--- src/rtl/sync_event_rx.sv ---
// sync_event_rx: toggle-event synchronizer with per-channel pending counters and round-robin output; define SYNC_EVENT_RX_OVERFLOW_EN for sticky overflow flags.
module sync_event_rx #(
  parameter int NR_CHANNELS = 4,
  parameter int SYNC_STAGES = 2,
  parameter int CNT_BITS = 4,
  localparam int CW = NR_CHANNELS > 1 ? $clog2(NR_CHANNELS) : 1
) (
  input  logic                   clk,
  input  logic                   reset,
  input  logic [NR_CHANNELS-1:0] toggle_in,
  output logic [NR_CHANNELS-1:0] event_pulse,
  output logic                   out_valid,
  input  logic                   out_ready,
  output logic [CW-1:0]          out_channel,
  output logic [NR_CHANNELS-1:0] overflow,
  input  logic [NR_CHANNELS-1:0] overflow_clr
);
  localparam int MW = $clog2(SYNC_STAGES + 2);
  localparam logic [MW-1:0] MASK_END = MW'(SYNC_STAGES + 1);
  localparam logic [CNT_BITS-1:0] CNT_MAX = '1;
  logic [NR_CHANNELS-1:0] sync_q [SYNC_STAGES];
  logic [NR_CHANNELS-1:0] hist_q;
  logic [MW-1:0] mask_q;
  logic [CNT_BITS-1:0] cnt_q [NR_CHANNELS];
  logic [CNT_BITS-1:0] cnt_d [NR_CHANNELS];
  logic [NR_CHANNELS-1:0] dec, ovf_set;
  logic [CW-1:0] sel_lo, sel_hi, sel;
  logic any_lo, any_hi, load;

  always_ff @(posedge clk or posedge reset)
    if (reset) begin
      for (int s = 0; s < SYNC_STAGES; s++) sync_q[s] <= '0;
      hist_q <= '0;
      mask_q <= '0;
    end else begin
      sync_q[0] <= toggle_in;
      for (int s = 1; s < SYNC_STAGES; s++) sync_q[s] <= sync_q[s-1];
      hist_q <= sync_q[SYNC_STAGES-1];
      if (mask_q != MASK_END) mask_q <= mask_q + 1'b1;
    end

  // the mask swallows the edge seen when a level held through reset reaches the history flop
  assign event_pulse = mask_q == MASK_END ? sync_q[SYNC_STAGES-1] ^ hist_q : '0;

  // out_channel doubles as the last-loaded pointer; prefer the lowest busy channel above it, else wrap
  always_comb begin
    any_lo = 1'b0;
    any_hi = 1'b0;
    sel_lo = '0;
    sel_hi = '0;
    for (int i = NR_CHANNELS-1; i >= 0; i--)
      if (cnt_q[i] != '0) begin
        any_lo = 1'b1;
        sel_lo = CW'(i);
        if (i > int'(out_channel)) begin
          any_hi = 1'b1;
          sel_hi = CW'(i);
        end
      end
  end

  assign sel = any_hi ? sel_hi : sel_lo;
  assign load = !out_valid || out_ready;

  always_comb begin
    dec = '0;
    ovf_set = '0;
    for (int i = 0; i < NR_CHANNELS; i++) begin
      dec[i] = load && any_lo && sel == CW'(i);
      ovf_set[i] = event_pulse[i] && !dec[i] && cnt_q[i] == CNT_MAX;
      cnt_d[i] = event_pulse[i] == dec[i] || ovf_set[i] ? cnt_q[i] :
                 event_pulse[i] ? cnt_q[i] + 1'b1 : cnt_q[i] - 1'b1;
    end
  end

  always_ff @(posedge clk or posedge reset)
    if (reset) begin
      for (int i = 0; i < NR_CHANNELS; i++) cnt_q[i] <= '0;
      out_valid <= 1'b0;
      out_channel <= '0;
    end else begin
      for (int i = 0; i < NR_CHANNELS; i++) cnt_q[i] <= cnt_d[i];
      if (load) out_valid <= any_lo;
      if (load && any_lo) out_channel <= sel;
    end

`ifdef SYNC_EVENT_RX_OVERFLOW_EN
  logic [NR_CHANNELS-1:0] ovf_q;

  always_ff @(posedge clk or posedge reset)
    if (reset) ovf_q <= '0;
    else ovf_q <= (ovf_q & ~overflow_clr) | ovf_set;

  assign overflow = ovf_q;
`else
  logic unused_ovf;

  assign unused_ovf = ^{ovf_set, overflow_clr};
  assign overflow = '0;
`endif
endmodule

--- config.mk ---
export PLATFORM = ihp-sg13g2
export DESIGN_NAME = sync_event_rx
export DESIGN_NICKNAME = d
export VERILOG_FILES = /design/src/rtl/sync_event_rx.sv
export SDC_FILE = /design/constraint.sdc
export NUM_CORES = 1
export LEC_CHECK = 0
export ABC_CLOCK_PERIOD_IN_PS = 1500
export BUFFER_PORTS_ARGS = -buffer_cell sg13g2_buf_2
export CORE_ASPECT_RATIO = 0.75
export CORE_MARGIN = 22
export CORE_UTILIZATION = 52
export CTS_CLUSTER_DIAMETER = 30
export DETAILED_ROUTE_END_ITERATION = 8
export HOLD_SLACK_MARGIN = 0.05
export PLACE_DENSITY_LB_ADDON = 0.05
export SYNTH_ARGS = -nofsm -noshare
export SYNTH_HDL_FRONTEND = slang
export SYNTH_SLANG_ARGS = --single-unit
--- constraint.sdc ---
create_clock -name clk -period 1.5 [get_ports clk]
set_input_delay 0.3 -clock clk [delete_from_list [all_inputs] [get_ports clk]]
set_output_delay 0.3 -clock clk [all_outputs]
set_load 0.02 [all_outputs]
==> metrics.yaml, run 1 <==
routing:
  avgRoutedWirePerCell_um: 23.3
  drt_iter0_drc: 123
  ant_nets: 0
  vias: 1756
  wirelength_um: 6510
  viasPerCell: 6.27
  dr.pass1.iters: 4
  remaining_drc_errors: 0
timing:
  fmax_mhz: 629
  maxSlewViolCount: 0
  drv_fanout: 0
  finalHoldViolations: 0
  rsz0062_at_grt: "yes"
  max-slew-margin-rel_pct: 88.0
  period_minus_slack_ns: 1.59
  worst_pin_slew_ns: 0.300
  period_share_pct: 106
  timing.final.ws_setup_ns: -0.0890
  finalSetupViolations: 14
  skew_ns: 0.00444
clocking:
  clock_latency_ns: 0.22
  clockRootBuffer: "buf_4"
  htree_levels: 3
  cts_tree: "done"
  clkSlewWorstSetupHoldPaths_ns: 0.04
  clock_path_buffers: 2
  cts_made_buffers: 9
  clock_sinks: 33
  hold_buffers: 0
cells_and_area:
  fin_nets: 286
  syn2layout_area_growth_pct: 24.8
  stdcell_area_mm2: 0.00410
  drive_gt1_share_pct: 23.2
  fillCellCount: 322
  antenna_cells: 0
synth:
  ys.warnings.count: 1
  synth_cell_types: 34
  synth_top_flop_cell: "dfrbpq_1"
  synth_common_cells: "dfrbpq_1 (33), nor2_1 (16), inv_1 (15), nand2_1 (14), a21oi_1 (12)"
  synthCells: 200
  ys_top_cells_by_area: "dfrbpq_1 (49%), a221oi_1 (4.4%), nor2_1 (3.5%), a21o_1 (3.5%), a21oi_1 (3.3%)"
  ys_seq_elements: 33
  syn_area_mm2: 0.00328
  synth.most_common_cell: "dfrbpq_1"
  syn_area_per_cell_um2: 16.4
  yosys.area.top_type: "dfrbpq_1"
  ys_seq_area_share_pct: 49.2
  yosys.area.top_type_share_pct: 49.2
floorplanning:
  std_cell_rows: 18
  start_util_pct: 52.6
  top_level_ports: 22
  core_area_mm2: 0.00624
  die_h_um: 113
  taps: 0
  fp.dieW_um: 136
  dieArea_mm2: 0.0153
grt:
  antenna_found_initial: 0
  grt_pass1_vias: 1619
  grt_pass1_wl_um: 10100
  grt_util_all_layers_pct: 6.05
  grt.overflow.total: 0
  grt_start_max_net_pins: 9
critical_path:
  criticalPathCategory: "reg -> reg"
  crit_chain: "or4_1, buf_1, a22oi_1, nand3b_1, buf_1, buf_1, a221oi_1, buf_2, or3_2, o21ai_1, nor3_2"
  crit_slowest_cell: "or4_1"
  end_kind: "flop"
  cpMostUsedCell: "buf_1"
  critPathArrivalTime_ns: 1.68
  crit_path_max_fanout: 4
  crit_required_ns: 1.59
  critical_path.top_delay_family: "simple AND/OR/NAND/NOR gates"
  cp_num_buf_inv: 4
  cpPeakStageDelay_ns: 0.25
  cp-start-kind: "flop"
power_and_ir_drop:
  swShare_pct: 31.2
  p_seq_share_pct: 46.9
  p_switching_uw: 1010
  pwr-share-clk_pct: 13.8
  ir_drop_mv: 5.94
  combPwrFrac_pct: 39.3
  intPower_uw: 2220
  power_density_mw_per_mm2: 788
  p_leak_uw: 0.156
flow_run:
  maxCapViolations: 0
place:
  dpl_cell_area_mm2: 0.00358
  hpwl_um: 4680
  io_buffers: 13
  gp_congestion: 0.504
  pre_cts_slack_ns: -0.0733
hold_path:
  min_path_type: "in -> reg"
outcome:
  outcome: "finished, violations left"
  violations: "negative setup slack"
[flip-flops by register name, summed over array words and instances (netlist names)]
signal and count:
cnt_q 16, hist_q 4, mask_q 2, out_channel 2, out_valid 1, sync_q 8
[cells in the final DEF, fill, tap and decap left out, types with 4 or more instances in the layout]
cell and count:
dfrbpq_1 29, nor3_2 6, dfrbpq_2 4, a22oi_1 5, nand2b_1 11, inv_1 22
nor2_2 5, buf_1 49, a21o_1 9, nand4_1 4, nor3_1 5, a221oi_1 10
buf_4 12, o21ai_1 7, nand2_1 11, a21oi_1 9, nor4_2 5, nand3_1 9
buf_2 17, nor2_1 11, tielo 4
[worst register-to-register path, delay by kind of cell, from the launching register on]
family	cells	stage delay (ns)
AND/OR/NAND/NOR	4	0.59
AO/OA/AOI/OAI	3	0.30
flip-flops	1	0.19
buffers and inverters	4	0.39
[cell families (layout without fill, tap and decap cells)]
| kind of cell | Yosys count | after routing | synth area share [%] |
|---|---|---|---|
| AO/OA/AOI/OAI | 44 | 44 | 15.2 |
| XOR/XNOR | 4 | 4 | 1.77 |
| buffers and inverters | 26 | 103 | 6.19 |
| flip-flops | 33 | 33 | 49.2 |
| multiplexers | 2 | 2 | 1.16 |
| other | 1 | 4 | 0.221 |
| AND/OR/NAND/NOR | 90 | 90 | 26.2 |
[stage by stage]
stage | util, % | std cells | TNS, ns | power, uW | hold slack, ns
5_1_grt | 65.7 | 280 | -2.50 | 3400 | 0.138
6_report | 65.7 | 280 | -0.606 | 3230 | 0.163
3_5_place_dp | 57.4 | 242 | -0.445 | 2520 | 0.186
4_1_cts | 62.4 | 270 | -0.167 | 3050 | 0.156
2_1_floorplan | - | 203 | 0 | 2250 | 0.184
3_3_place_gp | 57.4 | 242 | -0.00638 | 2440 | 0.185
[final cells by class]
| type | instances | area, um2 | share of cell area [%] |
|---|---|---|---|
| clock inverter | 7 | 38.1 | 0.930 |
| clock buffer | 9 | 131 | 3.19 |
| multi-input combinational | 140 | 1570 | 38.3 |
| timing repair buffer | 72 | 624 | 15.2 |
| sequential | 33 | 1620 | 39.6 |
| inverter | 15 | 81.6 | 1.99 |
| tie | 4 | 29.0 | 0.709 |
[path summary, 6_finish.rpt]
path | startpoint | to | slack, ns | depth (start not counted)
setup / recovery | cnt_q[9] | cnt_q[1] | -0.09 | 11
hold / removal | toggle_in[3] | sync_q[7] | 0.16 | 1
setup reg to reg | cnt_q[9] | cnt_q[1] | -0.09 | 11
hold reg to reg | sync_q[4] | sync_q[0] | 0.19 | 0
max in group asynchronous | reset | cnt_q[11] | 0.75 | 4
min in group asynchronous | reset | sync_q[7] | 0.32 | 2
[power by group through the flow]
stage	logic [uW]	clock network [uW]	registers (uW)
CTS	1090	454	1510
finish	1270	444	1510
floorplan	716	0	1530
global placement	935	0	1510
global route	1380	492	1530
detailed placement	1000	0	1520
[timing repair]
item,in CTS,in global routing
endpoints found under the setup margin,15,16
pin swaps,14,26
setup buffers,12,11
resized for setup,11,20
[metal layers]
layer | wire, um | GRT usage, %
Metal5 | 0 | 0
Metal4 | 302 | 0
Metal3 | 2540 | 8.38
Metal2 | 3670 | 17.0
(Power assumes the default switching activity.)
==> inputs of run 2 (changes only) <==
--- a/config.mk
+++ b/config.mk
@@ -8,12 +8,14 @@
 export ABC_CLOCK_PERIOD_IN_PS = 1500
 export BUFFER_PORTS_ARGS = -buffer_cell sg13g2_buf_2
 export CORE_ASPECT_RATIO = 0.75
-export CORE_MARGIN = 22
+export CORE_MARGIN = 20
 export CORE_UTILIZATION = 52
 export CTS_CLUSTER_DIAMETER = 30
 export DETAILED_ROUTE_END_ITERATION = 8
+export GPL_ROUTABILITY_DRIVEN = 0
 export HOLD_SLACK_MARGIN = 0.05
 export PLACE_DENSITY_LB_ADDON = 0.05
+export RECOVER_POWER = 100
 export SYNTH_ARGS = -nofsm -noshare
 export SYNTH_HDL_FRONTEND = slang
 export SYNTH_SLANG_ARGS = --single-unit
==> run 2 against run 1 <==
  * The flow still finishes with violations (negative setup slack)
  * Wire length down 6.6%
  * First-iteration DRC count up 50%
  * Setup slack better by 0.015 ns
  * Register-to-register slack about the same
  * Maximum frequency up 0.93%
  * Die area down 6.4%
  * Power down 0.53%
  * Clock skew up 0.0054 ns
  * Non-clock buffer count up 4
  * Global-route usage down 0.38 points
  * Critical path type unchanged
  * Critical endpoint is now cnt_q[6]
  * Largest cell class unchanged
==> metrics.yaml, run 2 (same netlist as run 1, synthesis figures left out) <==
outcome:
  outcome: "finished, violations left"
  violations: "negative setup slack"
place:
  pre_cts_slack_ns: -0.0376
  io_buffers: 13
  hpwl_um: 4190
  numPlacedInstances: 243
cells_and_area:
  multiInputGateArea_mm2: 0.00154
  fin_nets: 290
  fin_util_pct: 69.2
  stdcell_count: 284
  drive_gt1_share_pct: 21.8
  final_common_cell: "buf_1"
  mostFrequentLayoutCells: "buf_1 (55), dfrbpq_1 (27), inv_1 (21), buf_2 (20), nor2_1 (14)"
  largest_reg_flops: 16
  antenna_cells: 0
  seqCellArea_mm2: 0.00163
  fillCellCount: 288
  syn2layout_area_growth_pct: 23.5
  regMostFlops: "cnt_q"
  reg_top3: "cnt_q: 16 flops, sync_q: 8 flops, hist_q: 4 flops"
timing:
  drv_fanout: 0
  maxSlewViolCount: 0
  fmax_mhz: 635
  timing.final.ws_setup_ns: -0.0743
  rsz0062_at_grt: "yes"
  period_share_pct: 105
  period_minus_slack_ns: 1.57
  finalSetupViolations: 10
  finalHoldViolations: 0
  hold_ws_ns: 0.168
  skew_ns: 0.00979
  worst_pin_slew_ns: 0.239
  setup_tns_ns: -0.233
  max-slew-margin-rel_pct: 90.5
routing:
  wl_metal3_um: 2640
  drt_iter0_drc: 185
  metal4WireLength_um: 400
  dr.pass1.iters: 4
  ant_nets: 0
  remaining_drc_errors: 0
  wirelength_um: 6080
  viasPerCell: 6.19
  vias: 1759
  wl_metal2_um: 3040
  avgRoutedWirePerCell_um: 21.4
critical_path:
  crit_slowest_cell: "or4_1"
  r2r-start: "cnt_q[9]"
  cp-start-kind: "flop"
  crit_path_max_fanout: 4
  crit_required_ns: 1.58
  crit_chain: "or4_1, buf_1, a22oi_1, nand3b_1, nand3b_1, nor3_2, nor2_1, a221oi_1"
  cpMostUsedCell: "nand3b_1"
  end_kind: "flop"
  crit_start: "cnt_q[9]"
  critPathArrivalTime_ns: 1.65
  cpPeakStageDelay_ns: 0.25
  criticalPathCategory: "reg -> reg"
flow_run:
  maxCapViolations: 0
floorplanning:
  core_area_mm2: 0.00586
  die_h_um: 109
  std_cell_rows: 17
  top_level_ports: 22
  fp.dieW_um: 132
  taps: 0
  dieArea_mm2: 0.0143
  start_util_pct: 56.0
clocking:
  clock_sinks: 33
  cts_tree: "done"
  htree_levels: 3
  clkSlewWorstSetupHoldPaths_ns: 0.04
  clock_latency_ns: 0.22
  clockRootBuffer: "buf_4"
  clock_path_buffers: 2
  hold_buffers: 0
  cts_made_buffers: 9
grt:
  grt_util_all_layers_pct: 5.67
  grt_pass1_vias: 1627
  grt_pass1_wl_um: 9370
  antenna_found_initial: 0
  grt_start_max_net_pins: 9
  grt.overflow.total: 0
power_and_ir_drop:
  p_leak_uw: 0.135
  power_density_mw_per_mm2: 791
  ir_drop_mv: 7.17
hold_path:
  hp-start: "toggle_in[0]"
  min_path_type: "in -> reg"
[run 2: changes by cell type in the layout (fill, tap and decap cells not counted), moves of 3 or more]
cell / previous run / this run
nor2_2: 5 / 2
buf_1: 49 / 55
buf_2: 17 / 20
nor2_1: 11 / 14
buf_4: 12 / 9
[run 2: area by class of cell]
cell class              instances  area share (%)
repair buffers                 76            14.9
inverters                      15            2.06
tie cells                       4           0.716
multi-input cells             140            38.1
clock buffers                   9            3.22
flip-flops and latches         33            40.1
clock inverters                 7           0.939
[run 2: final timing paths]
path                        endpoint  slack (ns)  cells past startpoint
max                         cnt_q[6]       -0.07                      8
max in group asynchronous  hist_q[1]        0.70                      4
min                        sync_q[4]        0.17                      1
max reg2reg                 cnt_q[6]       -0.07                      8
min in group asynchronous  sync_q[4]        0.31                      2
min reg2reg                sync_q[2]        0.19                      0
[run 2: stage by stage]
stage / total power, uW / instance area (um2)
final: 3210 / 4060
after global routing: 3390 / 4060
after CTS: 2980 / 3790
after detailed placement: 2490 / 3580
after global placement: 2430 / 3580
after floorplan: 2250 / 3310
[run 2: metal layers]
layer	GRT usage [%]	vias up	share of wire [%]
Metal1	-	895	-
Metal2	13.9	784	50
Metal3	9.22	80	43
Metal4	0.161	0	6.6
Metal5	0	-	0
[run 2: repair_timing]
item / 4_1_cts / 5_1_grt
setup buffers: 5 / 22
gates resized for setup: 2 / 28
pin swaps: 5 / 23
endpoints found under the setup margin: 6 / 16
[run 2: critical path, delay by kind of cell (launching register included)]
family | cells | cell delay (ns)
simple gates | 5 | 0.86
compound gates | 2 | 0.28
flops | 1 | 0.19
buf+inv | 1 | 0.09
[run 2: power breakdown]
| part | internal [uW] | switching [uW] |
|---|---|---|
| Clock | 233 | 217 |
| Sequential | 1430 | 88.5 |
| Combinational | 554 | 689 |
| Total | 2220 | 994 |
==> inputs of run 3 (changes only) <==
--- a/config.mk
+++ b/config.mk
@@ -15,7 +15,7 @@
 export GPL_ROUTABILITY_DRIVEN = 0
 export HOLD_SLACK_MARGIN = 0.05
 export PLACE_DENSITY_LB_ADDON = 0.05
-export RECOVER_POWER = 100
+export RECOVER_POWER = 50
 export SYNTH_ARGS = -nofsm -noshare
 export SYNTH_HDL_FRONTEND = slang
 export SYNTH_SLANG_ARGS = --single-unit
==> run 3 against run 2 <==
  * The run still ends with negative setup slack unresolved
  * Sequential share of layout area is essentially flat
  * Final cell count is the same
  * Clock skew is essentially flat
  * Final area is essentially flat
  * Power is essentially flat
  * Critical path type unchanged
==> metrics.yaml, run 3 (same netlist as run 1, synthesis figures left out) <==
outcome:
  outcome: "finished, violations left"
  violations: "negative setup slack"
critical_path:
  r2r_end: "cnt_q[6]"
  r2r-start: "cnt_q[9]"
  ff2ff_path_depth: 8
  critPathArrivalTime_ns: 1.64
  rrSetupSlack_ns: -0.06
  crit_start: "cnt_q[9]"
  cp-start-kind: "flop"
  crit_path_max_fanout: 4
  cp-endpoint: "cnt_q[6]"
  crit_required_ns: 1.58
  end_kind: "flop"
  criticalPathCategory: "reg -> reg"
clocking:
  cts_made_buffers: 9
  clock_path_buffers: 2
  clock_latency_ns: 0.22
  clockRootBuffer: "buf_4"
  cts_tree: "done"
  htree_levels: 3
  hold_buffers: 0
  clkSlewWorstSetupHoldPaths_ns: 0.04
  clock_sinks: 33
place:
  io_buffers: 13
  numPlacedInstances: 243
  pre_cts_slack_ns: -0.0376
  hpwl_um: 4190
timing:
  worst_pin_slew_ns: 0.239
  period_minus_slack_ns: 1.56
  rsz0062_at_grt: "yes"
  finalSetupViolations: 7
  fmax_mhz: 639
  maxSlewViolCount: 0
  period_share_pct: 104
  max-slew-margin-rel_pct: 90.5
  skew_ns: 0.00997
  timing.final.ws_setup_ns: -0.0638
  drv_fanout: 0
  finalHoldViolations: 0
routing:
  ant_nets: 0
  dr.pass1.iters: 4
  avgRoutedWirePerCell_um: 21.4
  drt_iter0_drc: 186
  remaining_drc_errors: 0
  viasPerCell: 6.21
  wirelength_um: 6070
  vias: 1764
floorplanning:
  die_h_um: 109
  std_cell_rows: 17
  top_level_ports: 22
  start_util_pct: 56.0
  dieArea_mm2: 0.0143
  core_area_mm2: 0.00586
  taps: 0
  fp.dieW_um: 132
cells_and_area:
  regMostFlops: "cnt_q"
  fillCellCount: 287
  mostFrequentLayoutCells: "buf_1 (53), dfrbpq_1 (27), buf_2 (22), inv_1 (21), nor2_1 (14)"
  reg_top3: "cnt_q: 16 flops, sync_q: 8 flops, hist_q: 4 flops"
  drive_gt1_share_pct: 22.5
  antenna_cells: 0
  stdcell_count: 284
  largest_reg_flops: 16
  fin_nets: 290
  syn2layout_area_growth_pct: 23.6
  final_common_cell: "buf_1"
power_and_ir_drop:
  swShare_pct: 30.9
  pwr-share-clk_pct: 14.0
  power_density_mw_per_mm2: 791
  combPwrFrac_pct: 38.7
  p_switching_uw: 991
  p_leak_uw: 0.135
  p_seq_share_pct: 47.2
  ir_drop_mv: 7.14
  intPower_uw: 2220
grt:
  grt_pass1_vias: 1627
  grt_start_max_net_pins: 9
  antenna_found_initial: 0
  grt_util_all_layers_pct: 5.67
  grt_pass1_wl_um: 9370
  grt.overflow.total: 0
flow_run:
  maxCapViolations: 0
hold_path:
  min_path_type: "in -> reg"
  hp-start: "toggle_in[0]"
-- run 3: final cells by class --
class	instances	area, um2	area share, %
flip-flops and latches	33	1630	40.1
multi-input cells	140	1540	38.0
repair buffers	76	608	15.0
clock buffers	9	131	3.22
inverters	15	83.5	2.06
clock inverters	7	38.1	0.938
tie cells	4	29.0	0.715
-- run 3: timing repair --
item,4_1_cts,5_1_grt
cloned,0,0
setup buffers,5,22
endpoints found under the setup margin,6,16
pin swaps,5,23
resized for setup,2,28
-- run 3: per-stage QoR --
stage	power (uW)	area [um2]	hold slack (ns)	TNS, ns	utilization (%)
finish	3210	4060	0.168	-0.156	69.3
global route	3390	4060	0.139	-1.70	69.3
CTS	2980	3790	0.158	-0.0120	64.7
floorplan	2250	3310	0.184	0	-
detailed placement	2490	3580	0.186	-0.0945	61.1
global placement	2430	3580	0.185	0	61.1
-- run 3: critical path, cell delays in order, from the launching register on --
cell and delay [ns]:
dfrbpq_2 0.19, or4_1 0.25, buf_1 0.09, a22oi_1 0.14
nand3b_1 0.15, nand3b_1 0.23, nor3_2 0.17, nor2_1 0.06
a221oi_1 0.14
-- run 3: worst min-delay path by stage --
stage                     end  slack, ns  depth (start not counted)
global placement    sync_q[1]       0.19                          0
floorplan           sync_q[0]       0.18                          0
global route        sync_q[4]       0.14                          1
CTS                 sync_q[4]       0.16                          1
detailed placement  sync_q[0]       0.19                          0
finish              sync_q[4]       0.17                          1
-- run 3: power by group through the flow --
stage / Sequential [uW] / Clock (uW) / Combinational (uW)
after floorplan: 1530 / 0 / 716
after global placement: 1510 / 0 / 923
after detailed placement: 1510 / 0 / 973
after CTS: 1500 / 462 / 1010
after global routing: 1530 / 498 / 1360
final: 1520 / 451 / 1240
-- run 3: metal layers --
layer | up-vias | wire length, um | GRT usage, %
Metal5 | - | 0 | 0
Metal4 | 0 | 490 | 0.161
Metal3 | 87 | 2640 | 9.22
Metal2 | 783 | 2940 | 13.9
Metal1 | 894 | - | -
